`src/rtl/rom.sv`:
```
// Microcode decoder ROM: splits an 8-bit instruction into registered
// register-file, ALU, immediate and data-bus nibbles, with a fixed 16x4 constant memory.
module rom (
  input  logic       clk,
  input  logic       rst,
  input  logic [7:0] instr,
  output logic [3:0] bus,
  output logic [3:0] instr_r,
  output logic [3:0] instr_a,
  output logic [3:0] imm
);

  typedef enum logic [3:0] {
    OP_REG  = 4'h0,
    OP_LDA  = 4'h2,
    OP_JNZ  = 4'h3,
    OP_LDB  = 4'h4,
    OP_LDOP = 4'h6,
    OP_JMP  = 4'h7,
    OP_MOVA = 4'hB,
    OP_MOVR = 4'hF
  } opcode_t;

  typedef enum logic [3:0] {
    R_NOP  = 4'h0,
    R_LDA  = 4'h8,
    R_LDB  = 4'h9,
    R_LDOP = 4'hA,
    R_LDR  = 4'hB,
    R_JMP  = 4'hC,
    R_JNZ  = 4'hD
  } rmop_t;

  logic [3:0] opcode;
  logic [3:0] n;
  logic [3:0] mem_data;
  logic [3:0] bus_d;
  logic [3:0] instr_r_d;
  logic [3:0] instr_a_d;
  logic [3:0] imm_d;

  assign opcode = instr[7:4];
  assign n      = instr[3:0];

  // Constant data memory: MEM[n] = F - n, read-only and independent of reset.
  assign mem_data = 4'hF - n;

  always_comb begin
    bus_d     = '0;
    instr_r_d = R_NOP;
    instr_a_d = '0;
    imm_d     = '0;
    case (opcode)
      OP_REG: begin
        // Operand MSB selects register move (r-field) versus ALU op (a-field).
        if (n[3]) instr_a_d = n;
        else      instr_r_d = n;
      end
      OP_LDA: begin
        instr_r_d = R_LDA;
        imm_d     = n;
        bus_d     = n;
      end
      OP_JNZ: begin
        instr_r_d = R_JNZ;
        imm_d     = n;
        bus_d     = n;
      end
      OP_LDB: begin
        instr_r_d = R_LDB;
        imm_d     = n;
        bus_d     = n;
      end
      OP_LDOP: begin
        instr_r_d = R_LDOP;
        imm_d     = n;
        bus_d     = n;
      end
      OP_JMP: begin
        instr_r_d = R_JMP;
        imm_d     = n;
        bus_d     = n;
      end
      OP_MOVA: begin
        instr_r_d = R_LDA;
        imm_d     = n;
        bus_d     = mem_data;
      end
      OP_MOVR: begin
        instr_r_d = R_LDR;
        imm_d     = n;
        bus_d     = mem_data;
      end
      default: ;
    endcase
  end

  always_ff @(posedge clk) begin
    if (rst) begin
      bus     <= '0;
      instr_r <= '0;
      instr_a <= '0;
      imm     <= '0;
    end else begin
      bus     <= bus_d;
      instr_r <= instr_r_d;
      instr_a <= instr_a_d;
      imm     <= imm_d;
    end
  end

endmodule

```
`config.mk`:
```
export PLATFORM = asap7
export DESIGN_NAME = rom
export DESIGN_NICKNAME = d
export VERILOG_FILES = /design/src/rtl/rom.sv
export SDC_FILE = /design/constraint.sdc
export NUM_CORES = 1
export LEC_CHECK = 0
export ABC_AREA = 1
export BUFFER_PORTS_ARGS = -buffer_cell BUFx2_ASAP7_75t_R
export CORE_MARGIN = 1
export CORE_UTILIZATION = 42
export CORNER = BC
export CTS_CLUSTER_SIZE = 40
export DETAILED_ROUTE_END_ITERATION = 8
export PLACE_DENSITY = 0.68
export SLEW_MARGIN = 20
export SYNTH_ARGS = -nofsm -noshare
export SYNTH_HDL_FRONTEND = slang
export SYNTH_SLANG_ARGS = --single-unit
```
`constraint.sdc`:
```
# times in ps, capacitances in fF
create_clock -name clk -period 400 [get_ports clk]
set_clock_uncertainty 10 [all_clocks]
set_input_delay 80 -clock clk [delete_from_list [all_inputs] [get_ports clk]]
set_output_delay 80 -clock clk [all_outputs]
set_load 5 [all_outputs]
```
---- Word-level counts from Yosys, hierarchy flattened ----
Index checks and enable logic that the tools add are counted.
storage, ports and cells
  output and inout bits ................... 16
  register bits ........................... 16
  memories ................................ 0
  memory bits (writable) .................. 0
  logic and storage cells ................. 28
  bits in latches ......................... 0
  bits of input ports ..................... 10
  ROM bits ................................ 0
operators by class
  reduce and logical (&&, ||, !) cells .... 8
  $mul .................................... 0
  equal/unequal tests ..................... 7
  divide/modulo/power cells ............... 0
  add/sub/neg operators ................... 1
  shift-type cells ........................ 0
  bitwise gates (word level) .............. 3
  magnitude comparators ................... 0
  muxes and demuxes ....................... 4
operators with widths
  kind                 number
  $pmux 4 s7           1
  $eq 4x3->1 const B   3
  $eq 4x2->1 const B   2
  $eq 4x4->1 const B   2
  $pmux 4 s2           1
  $reduce_or 2->1      4
  $reduce_or 7->1      1
  $reduce_or 5->1      1
  $logic_not 4->1      1
  $mux 4               1
  $sub 4x4->4 const A  1
  $mux 3               1
  $not 1->1            3
  $reduce_or 3->1      1

---- Logic depth before layout (Yosys ltp) ----
Gate-level depths: netlist of the first run.
  word-level depth ........................ 4
  gate-level depth with buffers ........... 6
  gate-level depth less buffers ........... 5

---- Worst setup path before layout of the first run ----
No wires, ideal clock.
  kind .................................... input -> register
  from .................................... input port instr[5]
  to ...................................... register bus[0]
  required time ........................... 377.6 ps
  setup time .............................. 12.4 ps
  setup slack ............................. 205.2 ps
  path buffers ............................ 1
  arrival time ............................ 172.3 ps
  stages on the path ...................... 5
  path through ............................ BUFx6f NAND2x2 INVx2 OAI21x1 NOR2x1
between the ends
  longest elaborated chain between the ends .. 3
  elaborated cells between the ends (all ways) .. 10
  those cells by class .................... 7 x eq/ne; 1 x mux; 2 x reduce/logical
ends and longest elaborated chain
  element                                                       RTL line  text
  from (decl)                                                   6         input logic [7:0] instr,
  $eq 4x3->1 (tied with other cells)                            53        case (opcode)
  $reduce_or 5->1 (no line) or $reduce_or 2->1 (tied branches)  n/a
  $pmux 4 s2 (*)                                                53
  to (signal assigned)                                          105       bus <= bus_d;
  to (decl)                                                     7         output logic [3:0] bus,
Every way passes the cells marked *; elsewhere a longest branch is shown, timed or not.
A chain may end at the register's enable or synchronous reset.

---- Worst setup path in the final report of the first run ----
  from .................................... register bus[2]
  to ...................................... output port bus[2]
No word-level cell between the ends.

==> out/qor.yml, run 1 <==
yosysMostFrequentCell: "INVx1"
cts.path.max_buffers: 2
die-area_um2: 50.5
setup-tns-final_ps: 0
worst_slew_pin_slew_ps: 66.2
critPathKind: "reg2out"
path_clk_slew_ps: 20
port_buffers: 25
track_usage_pct: 4.39
synth_area_leader_cell: "DFFHQNx1"
cp_max_fo: 1
synthDistinctLibCells: 13
powerDensity_nw_per_um2: 8620
required_ps: 310
grt_max_degree: 10
io_pins: 26
core-area_um2: 24.7
outcome: "completed"
cap_violations: 0
drt_iter0_drc: 5
period_share_pct: 46.3
synthDominantCellAreaShare_pct: 42.6
hold_violations: 0
start_util_pct: 44.4
cp-start-kind: "flip-flop"
drive_gt1_share_pct: 29.7
drc: 0
numCtsBuffers: 3
antenna_cells: 0
rsz0062_at_grt: "false"
power_mw: 0.121
areaGrowthSynthToFinish_pct: 27.9
die_width_um: 7.11
hp-class: "in2reg"
setup_viol: 0
cts_tree: "built"
holdPathEnd: "instr_a[2]$_SDFF_PP0_"
root_buffer: "BUFx2"
period_minus_slack_ps: 185
ant_nets: 0
vdd_drop_max_mv: 3.48
drt_first_pass_iters: 2
synth_flop_cell: "DFFHQNx1"
cts_sinks: 16
gp_congestion: 0.470
synth_commonest_cells: "24 x INVx1, 16 x DFFHQNx1, 16 x NOR2x1"
timing.fmax_mhz: 5410
wire_per_inst_um: 1.03
critPathCaptureType: "primary output"
ys_ff_latch: 16
syn-num-nets: 100
wl_um: 159
htreeDepth: 1
ys_seq_area_share_pct: 42.6
post_cts_resized: 0
hold_buffers: 0
synth_cells: 90
ys_async_sr_fraction_pct: 0
viasPerCell: 4.50
row_count: 18
synthTopCellsByArea: "DFFHQNx1 43%, NOR2x1 13%, AOI21x1 9.6%"
slew_headroom_pct: 79.3
first_global_vias: 693
worstPathArrival_ps: 95
grt_pass1_wl_um: 273
overflow: 0
min-delay-start: "instr[2]"
syn_area_per_cell_um2: 0.122
place.detailed.hpwl_um: 137
syn_area_um2: 11.0
ys_warn_count: 1
vias: 693
slew_violations: 0
die_y_um: 7.11
final_nets: 129
p_leak_nw: 7.55
cts_setup_buffers: 0
hold_depth: 2
-- layout make-up --
class	instances	area, um2
Sequential cell	16	4.67
Tap cell	36	1.05
Clock buffer	4	0.335
Inverter	26	1.22
Timing Repair Buffer	25	1.82
Multi-Input combinational cell	47	4.93
Fill cell	158	10.6
-- flip-flops by register name (all words and copies together), names as in the netlist --
| register | flops |
|---|---|
| bus | 4 |
| imm | 4 |
| instr_a | 4 |
| instr_r | 4 |
-- cell families (layout without fill, tap and decap cells) --
family,count (synthesis),after routing,synth area share [%]
and+or+nand+nor,35,35,32.2
AOI/OAI and AO/OA,12,12,12.8
DFF,16,16,42.6
buffers and inverters,27,55,12.5
-- cell usage in the layout (no fill, tap or decap) --
cell      netlist  final
BUFx2           0     28
INVx1          24     24
NOR2x1         16     16
DFFHQNx1       16     16
AOI21x1         9      9
NAND2x1         7      7
NOR3x1          4      4
AND3x1          4      4
NAND2x2         3      3
OAI21x1         3      3
INVx2           1      1
INVx6           1      1
AND2x2          1      1
BUFx4f          0      1
-- per-layer routing --
metal	routed length (um)	vias up	part of all wire [%]	GRT usage [%]
M7	0	-	0	0
M6	0	0	0	0
M5	13	0	8.2	3.67
M4	14	15	8.8	1.75
M3	72	35	45	8.42
M2	59	325	37	7.84
M1	-	318	-	-
-- critical path: stages (launching register included) --
cell and delay [ps]:
DFFHQNx1 38, INVx1 6, BUFx2 19
-- stage by stage --
stage          cell area, um2  cells  hold slack, ps  setup WS (ps)  util (%)
2_1_floorplan            11.0     90            70.0            205         -
3_3_place_gp             13.7    150            91.8            184      55.5
3_5_place_dp             13.7    150            91.7            180      55.5
4_1_cts                  14.0    154            54.8            214      56.9
5_1_grt                  14.0    154            54.4            211      56.9
6_report                 14.0    154            55.2            215      56.9
-- worst max path at each step --
stage,start,end,slack (ps)
global placement,instr[7],bus[1]$_SDFF_PP0_,184
floorplan,instr[5],bus[0]$_SDFF_PP0_,205
finish,bus[2]$_SDFF_PP0_,bus[2],215
detailed placement,instr[7],bus[0]$_SDFF_PP0_,180
global route,instr_r[2]$_SDFF_PP0_,instr_r[2],211
CTS,imm[1]$_SDFF_PP0_,imm[1],214
-- where the power goes --
group          internal (mW)  total (mW)  switching, mW  leakage [nW]
registers             0.0623      0.0628       0.000505          2.62
clock network         0.0162      0.0352         0.0190         0.217
logic                0.00699      0.0230         0.0160          4.71
total                 0.0855       0.121         0.0355          7.55
Power figures use the tool's default switching activity.
==> run 2: changes to the inputs <==
--- a/config.mk
+++ b/config.mk
@@ -12,7 +12,7 @@
 export CORNER = BC
 export CTS_CLUSTER_SIZE = 40
 export DETAILED_ROUTE_END_ITERATION = 8
-export PLACE_DENSITY = 0.68
+export PLACE_DENSITY = 0.71
 export SLEW_MARGIN = 20
 export SYNTH_ARGS = -nofsm -noshare
 export SYNTH_HDL_FRONTEND = slang
==> constraint.sdc (replaced) <==
# times in ps, capacitances in fF
create_clock -name clk -period 150 [get_ports clk]
set_clock_uncertainty 10 [all_clocks]
set_input_delay 30 -clock clk [delete_from_list [all_inputs] [get_ports clk]]
set_output_delay 30 -clock clk [all_outputs]
set_load 5 [all_outputs]
==> run 2 against run 1 <==
Global-route usage rose by 0.10 points. Critical endpoint is now instr_r[1]. Design area rose by 2.5%. Die area did not move. Sequential power rose to 2.7 times the previous value. Clock power rose to 2.7 times the previous value. Sequential share of layout area fell by 0.81 points. Hold slack got worse by 50 ps. Largest cell class unchanged. Wire length rose by 1.9%. Core utilization rose by 1.4 points. Via count rose by 6.5%. Combinational power rose to 2.8 times the previous value.
==> out/qor.yml, run 2 (synthesis gave the netlist of run 1 again) <==
wl_m3_um: 80  # was 72 um
drt_first_pass_iters: 2  # unchanged
areaGrowthSynthToFinish_pct: 31.1  # was 27.9%
viasPerCell: 4.67  # was 4.50
cp-start-kind: "flip-flop"  # unchanged
wl_um: 162  # was 159 um
core-area_um2: 24.7  # unchanged
antenna_cells: 0  # unchanged
period_share_pct: 90.7
place.detailed.hpwl_um: 141  # was 137 um
register_area_um2: 4.67  # unchanged
die-area_um2: 50.5  # unchanged
worst_slew_pin_slew_ps: 64.8  # was 66.2 ps
wl_m2_um: 54  # was 59 um
holdPathEnd: "instr_a[2]$_SDFF_PP0_"  # unchanged
root_buffer: "BUFx2"  # unchanged
overflow: 0  # unchanged
cts_sinks: 16  # unchanged
hold_violations: 0  # unchanged
combinationalPowerShare_pct: 19.9  # was 19.0%
required_ps: 110  # was 310 ps
first_global_vias: 756  # was 693
cap_violations: 0  # unchanged
htreeDepth: 1  # unchanged
switching_power_mw: 0.0953  # was 0.0355 mW
crit_path_start: "instr_r[1]$_SDFF_PP0_"  # was bus[2]$_SDFF_PP0_
start_util_pct: 44.4  # unchanged
gp_congestion: 0.475  # was 0.470
hp-class: "in2reg"  # unchanged
p_sw_share_pct: 29.2  # was 29.3%
power_mw: 0.326  # was 0.121 mW
grt_pass1_wl_um: 286  # was 273 um
worstPathArrival_ps: 96  # was 95 ps
drt_iter0_drc: 9  # was 5
row_count: 18  # unchanged
crit_chain: "INVx1, BUFx2"  # unchanged
path_clk_slew_ps: 21  # was 20 ps
final_nets: 133  # was 129
numCtsBuffers: 3  # unchanged
clkPwrFrac_pct: 28.7  # was 29.1%
p_leak_nw: 7.84  # was 7.55 nW
period_minus_slack_ps: 136
timing.fmax_mhz: 7350
hold_buffers: 0  # unchanged
vdd_drop_max_mv: 8.76  # was 3.48 mV
wire_per_inst_um: 1.03  # about the same
slew_violations: 0  # unchanged
cts.path.max_buffers: 2  # unchanged
multi_input_area_um2: 4.93  # unchanged
port_buffers: 25  # unchanged
min-delay-start: "instr[2]"  # unchanged
slew_headroom_pct: 79.7  # was 79.3%
die_width_um: 7.11  # unchanged
fill_cells: 139  # was 158
vias: 738  # was 693
die_y_um: 7.11  # unchanged
powerDensity_nw_per_um2: 22700  # was 8620 nW/um2
slowest_delay_ps: 39  # was 38 ps
outcome: "completed"  # unchanged
rsz0062_at_grt: "false"  # unchanged
crit_buf_inv: 2  # unchanged
critPathKind: "reg2out"  # unchanged
layout_common_cells: "28 x BUFx2, 24 x INVx1, 16 x NOR2x1, 16 x DFFHQNx1, 9 x AOI21x1"  # unchanged
drc: 0  # unchanged
setup-tns-final_ps: 0  # unchanged
p_int_mw: 0.231  # was 0.0855 mW
cp_max_fo: 1  # unchanged
final_common_cell: "BUFx2"  # unchanged
cts_tree: "built"  # unchanged
drive_gt1_share_pct: 32.0  # was 29.7%
setup_viol: 0  # unchanged
track_usage_pct: 4.49  # was 4.39%
post_cts_resized: 0  # unchanged
io_pins: 26  # unchanged
m4_wirelength_um: 14  # unchanged
hold_depth: 2  # unchanged
crit_cells: 2  # unchanged
crit_family: "flip-flops"  # unchanged
critPathCaptureType: "primary output"  # unchanged
critPathSlowestCell: "DFFHQNx1"  # unchanged
seq_power_share_pct: 51.4  # was 51.9%
cts_setup_buffers: 0  # unchanged
ant_nets: 0  # unchanged
grt_max_degree: 10  # unchanged
-- run 2: per-layer routing --
layer	share of wire, %	GRT usage (%)	vias up
M7	0	0	-
M6	0	0	0
M5	7.4	3.41	0
M4	8.6	1.92	16
M3	49	9.18	35
M2	33	7.54	361
M1	-	-	326
-- run 2: worst max-delay path by stage --
stage | to | slack, ps
after CTS | instr_r[1] | 14
after floorplan | bus[0]$_SDFF_PP0_ | 5
final | instr_r[1] | 14
after detailed placement | bus[0]$_SDFF_PP0_ | -4
after global routing | instr_r[0] | 9
after global placement | bus[3]$_SDFF_PP0_ | -2
-- run 2: through the flow --
| step | hold WS [ps] | util, % | setup slack [ps] | cells | area (um2) |
|---|---|---|---|---|---|
| 2_1_floorplan | 20.0 | - | 5.24 | 90 | 11.0 |
| 3_3_place_gp | 41.3 | 56.9 | -1.92 | 154 | 14.0 |
| 3_5_place_dp | 41.2 | 56.9 | -3.97 | 154 | 14.0 |
| 4_1_cts | 4.26 | 58.3 | 13.8 | 158 | 14.4 |
| 5_1_grt | 3.89 | 58.3 | 9.49 | 158 | 14.4 |
| 6_report | 4.88 | 58.3 | 14.0 | 158 | 14.4 |
-- run 2: power by group through the flow --
stage	Clock [mW]	Combinational, mW	Sequential, mW
after floorplan	0	0.0427	0.174
after detailed placement	0	0.0651	0.174
after global routing	0.101	0.0675	0.168
final	0.0937	0.0647	0.168
after CTS	0.0949	0.0652	0.168
after global placement	0	0.0646	0.174
-- run 2: area by class of cell --
class	instances	share of cell area, %
clock buffers	4	2.33
inverters	26	8.52
multi-input cells	47	34.3
flip-flops and latches	16	32.5
well taps	36	7.30
repair buffers	29	15.1
==> run 3: changes to the inputs <==
--- a/config.mk
+++ b/config.mk
@@ -12,7 +12,7 @@
 export CORNER = BC
 export CTS_CLUSTER_SIZE = 40
 export DETAILED_ROUTE_END_ITERATION = 8
-export PLACE_DENSITY = 0.71
+export PLACE_DENSITY = 0.68
 export SLEW_MARGIN = 20
 export SYNTH_ARGS = -nofsm -noshare
 export SYNTH_HDL_FRONTEND = slang
==> constraint.sdc (replaced) <==
# times in ps, capacitances in fF
create_clock -name clk -period 142 [get_ports clk]
set_clock_uncertainty 10 [all_clocks]
set_input_delay 28.4 -clock clk [delete_from_list [all_inputs] [get_ports clk]]
set_output_delay 28.4 -clock clk [all_outputs]
set_load 5 [all_outputs]
==> run 3 against run 2 <==
Die area did not move. Sequential power up 5%. Clock power decreased by 18%. Clock-buffer cell count is 1 lower. Global-route usage is 0.20 points lower. Wire length down 6.8%.
==> out/qor.yml, run 3 (synthesis gave the netlist of run 1 again) <==
cap_violations: 0  # unchanged
min-delay-start: "instr[0]"  # was instr[2]
p_sw_share_pct: 29.4  # was 29.2%
hold_buffers: 0  # unchanged
final_common_cell: "BUFx2"  # unchanged
slew_headroom_pct: 79.7  # about the same
register_area_um2: 4.67  # unchanged
slowest_delay_ps: 38  # was 39 ps
timing.fmax_mhz: 7540
grt_pass1_wl_um: 274  # was 286 um
switching_power_mw: 0.0949  # was 0.0953 mW
antenna_cells: 0  # unchanged
crit_buf_inv: 2  # unchanged
seq_power_share_pct: 54.8  # was 51.4%
path_clk_slew_ps: 19  # was 21 ps
drt_first_pass_iters: 2  # unchanged
track_usage_pct: 4.28  # was 4.49%
cts_sinks: 16  # unchanged
overflow: 0  # unchanged
crit_family: "flip-flops"  # unchanged
die_width_um: 7.11  # unchanged
hold_depth: 2  # unchanged
layout_common_cells: "28 x BUFx2, 24 x INVx1, 16 x NOR2x1, 16 x DFFHQNx1, 9 x AOI21x1"  # unchanged
crit_cells: 2  # unchanged
cp-start-kind: "flip-flop"  # unchanged
core-area_um2: 24.7  # unchanged
fill_cells: 153  # was 139
hp-class: "in2reg"  # unchanged
drive_gt1_share_pct: 31.4  # was 32.0%
gp_congestion: 0.469  # was 0.475
start_util_pct: 44.4  # unchanged
wl_m2_um: 53  # was 54 um
final_nets: 133  # unchanged
final_cell_area_um2: 14.4  # unchanged
post_cts_resized: 0  # unchanged
place_area_um2: 14.2  # was 14.0 um2
cts_setup_buffers: 0  # unchanged
powerDensity_nw_per_um2: 22500  # was 22700 nW/um2
numCtsBuffers: 3  # unchanged
cts.path.max_buffers: 2  # unchanged
multi_input_area_um2: 4.93  # unchanged
slew_violations: 0  # unchanged
outcome: "completed"  # unchanged
wire_per_inst_um: 0.962  # was 1.03 um
m4_wirelength_um: 8  # was 14 um
port_buffers: 25  # unchanged
cp_max_fo: 1  # unchanged
vias: 712  # was 738
hold_violations: 0  # unchanged
period_minus_slack_ps: 133
die_y_um: 7.11  # unchanged
row_count: 18  # unchanged
worstPathArrival_ps: 94  # was 96 ps
die-area_um2: 50.5  # unchanged
combinationalPowerShare_pct: 21.4  # was 19.9%
required_ps: 104  # was 110 ps
vdd_drop_max_mv: 8.93  # was 8.76 mV
htreeDepth: 1  # unchanged
clkPwrFrac_pct: 23.7  # was 28.7%
areaGrowthSynthToFinish_pct: 31.1  # unchanged
io_pins: 26  # unchanged
root_buffer: "BUFx2"  # unchanged
first_global_vias: 752  # was 756
crit_path_start: "instr_a[0]$_SDFF_PP0_"  # was instr_r[1]$_SDFF_PP0_
p_int_mw: 0.228  # was 0.231 mW
critPathKind: "reg2out"  # unchanged
worst_slew_pin_slew_ps: 65.0  # was 64.8 ps
drt_iter0_drc: 5  # was 9
period_share_pct: 93.3
cts_tree: "built"  # unchanged
setup_viol: 0  # unchanged
p_leak_nw: 7.91  # was 7.84 nW
grt_max_degree: 10  # unchanged
wl_m3_um: 76  # was 80 um
crit_chain: "INVx1, BUFx2"  # unchanged
viasPerCell: 4.54  # was 4.67
critPathCaptureType: "primary output"  # unchanged
post-route-util_pct: 58.3  # unchanged
ant_nets: 0  # unchanged
rsz0062_at_grt: "false"  # unchanged
critPathSlowestCell: "DFFHQNx1"  # unchanged
drc: 0  # unchanged
place.detailed.hpwl_um: 140  # was 141 um
wl_um: 151  # was 162 um
==> run 3: power groups by stage <==
stage	logic (mW)	registers, mW	clock network (mW)
floorplan	0.0451	0.184	0
global placement	0.0697	0.184	0
detailed placement	0.0701	0.184	0
CTS	0.0701	0.177	0.0781
global route	0.0725	0.177	0.0824
finish	0.0693	0.177	0.0768
==> run 3: final timing paths <==
path                                end  slack (ps)
setup / recovery             instr_a[0]           9
hold / removal    instr_a[0]$_SDFF_PP0_           4
==> run 3: cell type report <==
cell class | instances | area share, %
sequential | 16 | 32.5
inverter | 26 | 8.52
clock buffer | 3 | 1.52
timing repair buffer | 29 | 15.9
multi-input combinational | 47 | 34.3
tap | 36 | 7.30
==> run 3: per-stage QoR <==
step,std cells,setup TNS (ps),setup WS [ps],hold WS [ps],power (mW)
final,157,0,9.45,3.77,0.323
after global routing,157,0,5.67,3.43,0.332
after CTS,157,0,8.90,3.89,0.326
after detailed placement,154,-47.9,-8.17,39.5,0.254
after global placement,154,-38.3,-6.70,39.3,0.253
after floorplan,90,-4.63,-1.16,18.4,0.229
==> run 3: layer usage <==
| layer | GRT usage, % | up-vias | share of wire (%) |
|---|---|---|---|
| M7 | 0 | - | 0 |
| M6 | 0 | 0 | 0 |
| M5 | 3.24 | 0 | 7.9 |
| M4 | 1.09 | 18 | 5.3 |
| M3 | 8.87 | 29 | 50 |
| M2 | 7.76 | 340 | 35 |
| M1 | - | 325 | - |
